`src/rtl/led_bcm_driver.sv`:
```
// led_bcm_driver
// HUB75 panel scan engine using binary-coded modulation (BCM).
// For every row address it shifts one bit plane of all columns into the
// panel and then latches it. The plane stays lit for LSB_CYCLES*2^plane
// clocks. The next plane is shifted in while the current one is displayed.
//
// Ports:
//   clk          clock
//   reset        synchronous, active-high reset
//   pix_x        column currently being fetched from the painter
//   pix_y        row address being fetched (upper half {0,pix_y}, lower {1,pix_y})
//   pix_plane    bit plane being fetched
//   pix_rgb0     upper-half pixel {B,G,R}, combinational answer to pix_x/pix_y
//   pix_rgb1     lower-half pixel {B,G,R}
//   led_rgb0     upper-half shift data {B,G,R}, registered
//   led_rgb1     lower-half shift data {B,G,R}, registered
//   led_addr     panel row select, registered
//   blank_ddr    output-enable-inverse phases {second half, first half}
//   latch_ddr    latch phases
//   sclk_ddr     shift-clock phases
//   frame_start  one-clock pulse on the first column of row 0, plane 0
module led_bcm_driver #(
   parameter int ADDR_BITS   = 5,
   parameter int COL_BITS    = 6,
   parameter int COLOR_BITS  = 8,
   parameter int LSB_CYCLES  = 64,
   parameter int START_DELAY = 1
) (
   input  logic                          clk,
   input  logic                          reset,
   output logic [COL_BITS-1:0]           pix_x,
   output logic [ADDR_BITS-1:0]          pix_y,
   output logic [$clog2(COLOR_BITS)-1:0] pix_plane,
   input  logic [3*COLOR_BITS-1:0]       pix_rgb0,
   input  logic [3*COLOR_BITS-1:0]       pix_rgb1,
   output logic [2:0]                    led_rgb0,
   output logic [2:0]                    led_rgb1,
   output logic [ADDR_BITS-1:0]          led_addr,
   output logic [1:0]                    blank_ddr,
   output logic [1:0]                    latch_ddr,
   output logic [1:0]                    sclk_ddr,
   output logic                          frame_start
);

   localparam int PLANE_W = $clog2(COLOR_BITS);
   localparam int TIMER_W = $clog2(LSB_CYCLES) + COLOR_BITS;
   localparam int DELAY_W = (START_DELAY > 1) ? $clog2(START_DELAY) : 1;

   typedef enum logic [5:0] {
      S_START   = 6'b000001,
      S_SHIFT   = 6'b000010,
      S_WAIT    = 6'b000100,
      S_BLANK   = 6'b001000,
      S_LATCH   = 6'b010000,
      S_UNBLANK = 6'b100000
   } state_t;

   state_t               state;
   logic [COL_BITS-1:0]  col;
   logic [ADDR_BITS-1:0] row;
   logic [PLANE_W-1:0]   plane;
   logic [TIMER_W-1:0]   on_timer;
   logic [DELAY_W-1:0]   delay;
   logic                 lit;

   logic [COLOR_BITS-1:0] r0, g0, b0, r1, g1, b1;
   logic [TIMER_W-1:0]    on_time;

   // The fetch port simply mirrors the scan position; the painter answers
   // combinationally within the same cycle.
   assign pix_x     = col;
   assign pix_y     = row;
   assign pix_plane = plane;

   assign r0 = pix_rgb0[COLOR_BITS-1:0];
   assign g0 = pix_rgb0[2*COLOR_BITS-1:COLOR_BITS];
   assign b0 = pix_rgb0[3*COLOR_BITS-1:2*COLOR_BITS];
   assign r1 = pix_rgb1[COLOR_BITS-1:0];
   assign g1 = pix_rgb1[2*COLOR_BITS-1:COLOR_BITS];
   assign b1 = pix_rgb1[3*COLOR_BITS-1:2*COLOR_BITS];

   // Binary weighting of the display time: each plane stays lit twice as
   // long as the one below it.
   assign on_time = TIMER_W'(LSB_CYCLES) << plane;

   // Scan sequencer. The on-time timer keeps running through the shift of
   // the next plane, so display and shifting overlap. S_WAIT only holds the
   // sequencer when shifting finished before the on-time expired. The timer
   // is loaded with the full on-time, which together with the blank/latch
   // steps gives a lit window of on-time + 2 clocks. When shifting takes
   // longer, the window becomes shift length + 2.
   always_ff @(posedge clk) begin
      if (reset) begin
         state       <= S_START;
         col         <= '0;
         row         <= '0;
         plane       <= '0;
         on_timer    <= '0;
         lit         <= 1'b0;
         delay       <= DELAY_W'(START_DELAY - 1);
         led_rgb0    <= 3'b000;
         led_rgb1    <= 3'b000;
         led_addr    <= '0;
         blank_ddr   <= 2'b11;
         latch_ddr   <= 2'b00;
         sclk_ddr    <= 2'b00;
         frame_start <= 1'b0;
      end else begin
         frame_start <= 1'b0;
         if (lit && on_timer != '0) begin
            on_timer <= on_timer - 1'b1;
         end
         case (state)
            S_START: begin
               if (delay == '0) begin
                  state <= S_SHIFT;
               end else begin
                  delay <= delay - 1'b1;
               end
            end
            S_SHIFT: begin
               led_rgb0    <= {b0[plane], g0[plane], r0[plane]};
               led_rgb1    <= {b1[plane], g1[plane], r1[plane]};
               sclk_ddr    <= 2'b10;
               frame_start <= (col == '0) && (row == '0) && (plane == '0);
               col         <= col + 1'b1;
               if (col == '1) begin
                  state <= S_WAIT;
               end
            end
            S_WAIT: begin
               sclk_ddr <= 2'b00;
               if (on_timer == '0) begin
                  state <= S_BLANK;
               end
            end
            S_BLANK: begin
               blank_ddr <= 2'b11;
               state     <= S_LATCH;
            end
            S_LATCH: begin
               latch_ddr <= 2'b11;
               led_addr  <= row;
               state     <= S_UNBLANK;
            end
            S_UNBLANK: begin
               latch_ddr <= 2'b00;
               blank_ddr <= 2'b00;
               lit       <= 1'b1;
               on_timer  <= on_time;
               col       <= '0;
               if (plane == PLANE_W'(COLOR_BITS - 1)) begin
                  plane <= '0;
                  row   <= row + 1'b1;
               end else begin
                  plane <= plane + 1'b1;
               end
               state <= S_SHIFT;
            end
            default: begin
               state <= S_START;
            end
         endcase
      end
   end

endmodule

```
`config.mk`:
```
export PLATFORM = ihp-sg13g2
export DESIGN_NAME = led_bcm_driver
export DESIGN_NICKNAME = d
export VERILOG_FILES = /design/src/rtl/led_bcm_driver.sv
export SDC_FILE = /design/constraint.sdc
export NUM_CORES = 1
export LEC_CHECK = 0
export BUFFER_PORTS_ARGS = -buffer_cell sg13g2_buf_2
export CAP_MARGIN = 0
export CORE_UTILIZATION = 55
export CTS_CLUSTER_SIZE = 7
export DETAILED_ROUTE_END_ITERATION = 8
export PLACE_DENSITY = 0.92
export SYNTH_ARGS = -nofsm -noshare
export SYNTH_HDL_FRONTEND = slang
export SYNTH_SLANG_ARGS = --single-unit
```
`constraint.sdc`:
```
create_clock -name clk -period 1.8 [get_ports clk]
set_input_delay 0.36 -clock clk [delete_from_list [all_inputs] [get_ports clk]]
set_output_delay 0.36 -clock clk [all_outputs]
set_load 0.1 [all_outputs]
```
==> results of run 1 <==
[power breakdown]
group | internal, mW | switching, mW
clock network | 0.194 | 0.238
logic | 0.0899 | 0.180
registers | 1.54 | 0.0202
total | 1.82 | 0.438
[sequential cells by signal, summed over array words and instances, names as in the netlist]
| register | cells |
|---|---|
| pix_plane | 3 |
| led_rgb1 | 3 |
| blank_ddr | 1 |
| led_rgb0 | 3 |
| on_timer | 14 |
| lit | 1 |
| led_addr | 5 |
| frame_start | 1 |
| pix_x | 6 |
| sclk_ddr | 1 |
| state | 6 |
| pix_y | 5 |
| latch_ddr | 1 |
[path summary, 6_finish.rpt]
check / depth (start not counted) / startpoint / slack (ns) / to
setup reg to reg: 6 / state[3] / 0.36 / led_rgb1[1]
hold reg to reg: 2 / on_timer[1] / 0.33 / on_timer[1]
setup / recovery: 6 / state[3] / 0.36 / led_rgb1[1]
hold / removal: 2 / on_timer[1] / 0.33 / on_timer[1]
[layout by cell type (no fill, tap or decap), types with 3 or more instances in the layout]
| master | n |
|---|---|
| buf_2 | 81 |
| dfrbpq_1 | 50 |
| tiehi | 50 |
| nor2_1 | 32 |
| a21oi_1 | 21 |
| buf_1 | 19 |
| inv_1 | 15 |
| o21ai_1 | 15 |
| nand2_1 | 12 |
| mux4_1 | 12 |
| and2_1 | 11 |
| nor3_1 | 11 |
| nand4_1 | 11 |
| nor2b_1 | 10 |
| xor2_1 | 10 |
| xnor2_1 | 10 |
| nand3_1 | 9 |
| buf_4 | 9 |
| nor4_1 | 7 |
| mux2_1 | 7 |
| nor4_2 | 4 |
| or2_1 | 3 |
| nand3b_1 | 3 |
| and3_1 | 3 |
| or3_1 | 3 |
[layer usage]
metal / GRT usage [%] / share of wire (%) / up-vias
Metal3: 12.7 / 41 / 71
Metal5: 0 / 0.27 / -
Metal4: 0.244 / 4.5 / 4
Metal2: 23.9 / 55 / 1085
Metal1: - / - / 1317
[through the flow]
step                      area (µm²)  instances  setup WS, ns
after detailed placement        6260        419         0.428
after global routing            6420        434         0.265
after floorplan                 5520        336         0.406
after CTS                       6420        434         0.372
final                           6420        434         0.359
after global placement          6260        419         0.517
[area by class of cell]
cell class | instances | share of cell area [%]
Multi-Input combinational cell | 209 | 39.2
Clock inverter | 6 | 0.509
Tie cell | 51 | 5.77
Timing Repair Buffer | 100 | 13.6
Sequential cell | 50 | 38.2
Clock buffer | 9 | 2.04
Inverter | 9 | 0.763
[kinds of logic after synthesis]
kind of cell | count (synthesis) | share of synthesized area [%]
and+or+nand+nor | 129 | 24.2
buffers and inverters | 26 | 3.62
AOI/OAI and AO/OA | 41 | 7.59
other | 2 | 0.281
DFF | 50 | 47.4
muxes | 19 | 11.3
xor gates and xnor gates | 20 | 5.62
[worst max-delay path: stages, from the launching register on]
cell and delay, ns:
dfrbpq_1 0.23, nor3_1 0.28, and3_1 0.30, buf_1 0.18, buf_1 0.18, o21ai_1 0.09, a21oi_1 0.06
==> results.yml, run 1 <==
floorplan:
  die_height_um: 132
  io_pins: 82
  initial_core_util_pct: 56.7
  row_count: 25
  die_area_um2: 17400
  die_x_um: 132
  taps: 0
  core_area_um2: 9120
global_routing:
  grt_overflow_total: 0
  grt_pass1_wl_um: 17100
  grt_max_degree: 9
  grt_pass1_vias: 2648
  antenna_found_initial: 0
  track_usage_pct: 8.84
sta:
  worst_hold_slack_ns: 0.327
  finalHoldViolCount: 0
  timing.final.crit_period_ns: 1.44
  rsz0062_at_grt: "false"
  max_freq_mhz: 694
  worstMarginPinSlew_ns: 0.383
  finalSetupTns_ns: 0
  clock-skew-final_ns: 0.00164
  drv_fanout: 0
  fin_crit_sh_pct: 80.1
  slew_viol_final: 0
  max_slew_margin_pct: 84.7
  setup_viol: 0
drt:
  dr.pass1.iters: 4
  viasPerCell: 5.71
  wl_um: 10600
  drc_errors: 0
  wl_metal2_um: 5760
  route.metal3.wl_um: 4300
  ant_nets: 0
  avgRoutedWirePerCell_um: 24.4
  vias: 2477
  drtIter0Drc: 192
  wl_metal4_um: 473
run_status:
  status: "completed"
synthesis:
  ys_top_cells_by_area: "dfrbpq_1, mux4_1, nor2_1"
  yosysWarnings: 1
  netlist_top_cells_count: "dfrbpq_1, nor2_1, a21oi_1, o21ai_1"
  synth_most_common_cell: "dfrbpq_1"
  synth_cells: 287
  yosys.cell_types.count: 37
  postSynthAreaPerCell_um2: 18.0
  synth_largest_area_cell: "dfrbpq_1"
  synth.top_cell.area_share_pct: 47.4
  synth_flop_cell: "dfrbpq_1"
  ys_ff_latch: 50
  syn_area_um2: 5170
  ys_seq_area_share_pct: 47.4
cells_and_area:
  fill_cells: 419
  seqCellArea_um2: 2450
  fin_nets: 480
  antennaDiodeCount: 0
  multiInputGateArea_um2: 2510
  drive_above_1_share_pct: 22.8
  syn_to_final_growth_pct: 24.3
  final_util_pct: 70.4
cts:
  insertion_delay_ns: 0.22
  cts.sinks: 50
  cts_tree: "done"
  postCtsSetupBuffers: 0
  cts_htree_levels: 3
  clockBufferDepth: 2
  cts_made_buffers: 9
  clock_tree.root_cell: "buf_4"
  clk_pin_slew_ns: 0.05
  hold_buffers: 0
  ctsResizeCount: 0
placed_design:
  dpl.hpwl_um: 8660
  io_buffers: 80
  place_congestion: 0.604
critical_path:
  crit_fanout: 8
  critPathKind: "flip-flop to flip-flop"
  worstPathRequired_ns: 1.91
  cp-end-kind: "flip-flop"
  worst_ep_arrival_time_ns: 1.55
  cp-start-kind: "flip-flop"
pwr:
  power_density_nw_per_um2: 352
  ir_drop_v: 0.00344
  total_power_mw: 2.26
  p_leak_nw: 204
min_path:
  hold_path.class: "flip-flop to flip-flop"
job:
  drv_cap: 0
(Power assumes the default switching activity.)
==> run 2: changes to the inputs <==
- CORE_UTILIZATION: 55 -> 54
- PLACE_DENSITY: 0.92 -> 0.91
- clock period: 1.8 -> 1.4 ns (I/O delays scaled with it)
==> run 2 against run 1 <==
Against the previous run: sequential power rose by 28%; utilization fell by 0.063 points; clock power rose by 33%; global-route usage barely moved; die area rose by 1.4%; total power rose by 30%; non-clock buffer count rose by 5; first-iteration DRC count rose by 9.4%; worst setup slack got worse by 0.25 ns; count of clock-buffer cells in the layout did not move; combinational power rose by 31%.
==> results.yml, run 2 (synthesis results as in run 1) <==
run_status:
  status: "completed"
cts:
  hold_buffers: 0
  cts_made_buffers: 9
  cts_htree_levels: 3
  clockBufferDepth: 2
  clk_pin_slew_ns: 0.05
  insertion_delay_ns: 0.23
  clock_tree.root_cell: "buf_4"
  cts_tree: "done"
  cts.sinks: 50
drt:
  drc_errors: 0
  avgRoutedWirePerCell_um: 25.0
  wl_um: 11000
  viasPerCell: 5.75
  vias: 2526
  drtIter0Drc: 210
  ant_nets: 0
  dr.pass1.iters: 4
sta:
  timing.final.crit_period_ns: 1.29
  finalSetupTns_ns: 0
  worstMarginPinSlew_ns: 0.279
  rsz0062_at_grt: "false"
  finalHoldViolCount: 0
  clock-skew-final_ns: 0.00709
  max_freq_mhz: 777
  max_slew_margin_pct: 88.9
  fin_crit_sh_pct: 91.9
  slew_viol_final: 0
  fin_ws_ns: 0.114
  drv_fanout: 0
  setup_viol: 0
placed_design:
  dpl.hpwl_um: 9000
  io_buffers: 80
  place_congestion: 0.589
  pre_cts_ws_ns: 0.0915
  dp.cells: 423
floorplan:
  row_count: 25
  die_height_um: 133
  die_area_um2: 17600
  io_pins: 82
  core_area_um2: 9210
  die_x_um: 133
  taps: 0
  initial_core_util_pct: 56.1
global_routing:
  track_usage_pct: 8.87
  grt_overflow_total: 0
  grt_max_degree: 9
  grt_pass1_vias: 2609
  grt_pass1_wl_um: 17300
  antenna_found_initial: 0
min_path:
  hold_path.class: "primary input to flip-flop"
pwr:
  ir_drop_v: 0.00448
  p_leak_nw: 212
  total_power_mw: 2.93
  power_density_nw_per_um2: 453
cells_and_area:
  drive_above_1_share_pct: 23.2
  layout_commonest_cell: "buf_2"
  largest_reg_flops: 14
  final_cells: 439
  largest_register: "on_timer"
  syn_to_final_growth_pct: 25.4
  final_cell_mix: "buf_2, dfrbpq_1, tiehi"
  fin_nets: 485
  antennaDiodeCount: 0
critical_path:
  cp-start-kind: "flip-flop"
  critPathKind: "flip-flop to output port"
  worst_ep_arrival_time_ns: 1.01
  worstPathRequired_ns: 1.12
  crit_fanout: 6
  cp-end-kind: "output port"
job:
  drv_cap: 0
## run 2: final timing paths
path	start	endpoint	slack (ns)	cells past startpoint
worst max-delay path	pix_plane[1]	pix_plane[1]	0.11	2
worst min-delay path	reset	on_timer[11]	0.21	2
worst min register to register	on_timer[2]	on_timer[2]	0.33	2
worst max register to register	state[3]	pix_x[1]	0.12	5
## run 2: cell type report
class                           count  area [µm²]
Clock buffer                        9         131
Clock inverter                      6        32.7
Fill cell                         409        2730
Inverter                            9        49.0
Multi-Input combinational cell    209        2520
Sequential cell                    50        2450
Tie cell                           51         370
Timing Repair Buffer              105         924
## run 2: where the power goes
group / switching, mW / total (mW) / internal [mW]
clock: 0.325 / 0.575 / 0.250
sequential: 0.0264 / 2.00 / 1.98
combinational: 0.237 / 0.355 / 0.118
total: 0.588 / 2.93 / 2.35
## run 2: layer usage
metal | wire length [µm] | vias up | track usage, % | part of all wire, %
Metal1 | - | 1330 | - | -
Metal2 | 5900 | 1104 | 22.9 | 54
Metal3 | 4480 | 90 | 12.6 | 41
Metal4 | 589 | 2 | 1.44 | 5.4
Metal5 | 0 | - | 0 | 0
## run 2: per-stage QoR
step                util, %  hold slack, ns  area [µm²]
global placement       68.3           0.311        6290
CTS                    70.0           0.198        6450
global route           70.3           0.192        6480
detailed placement     68.3           0.306        6290
floorplan                 -           0.286        5520
finish                 70.3           0.214        6480
## run 2: worst max-delay path, cell delays in order, from the launching register on
cell	delay, ns
dfrbpq_1	0.23
buf_1	0.25
buf_2	0.29
## run 2: timing repair
item,in CTS,in global routing
resized for setup,0,2
hold endpoints to repair,0,0
endpoints found under the setup margin,0,7
setup buffers,0,1
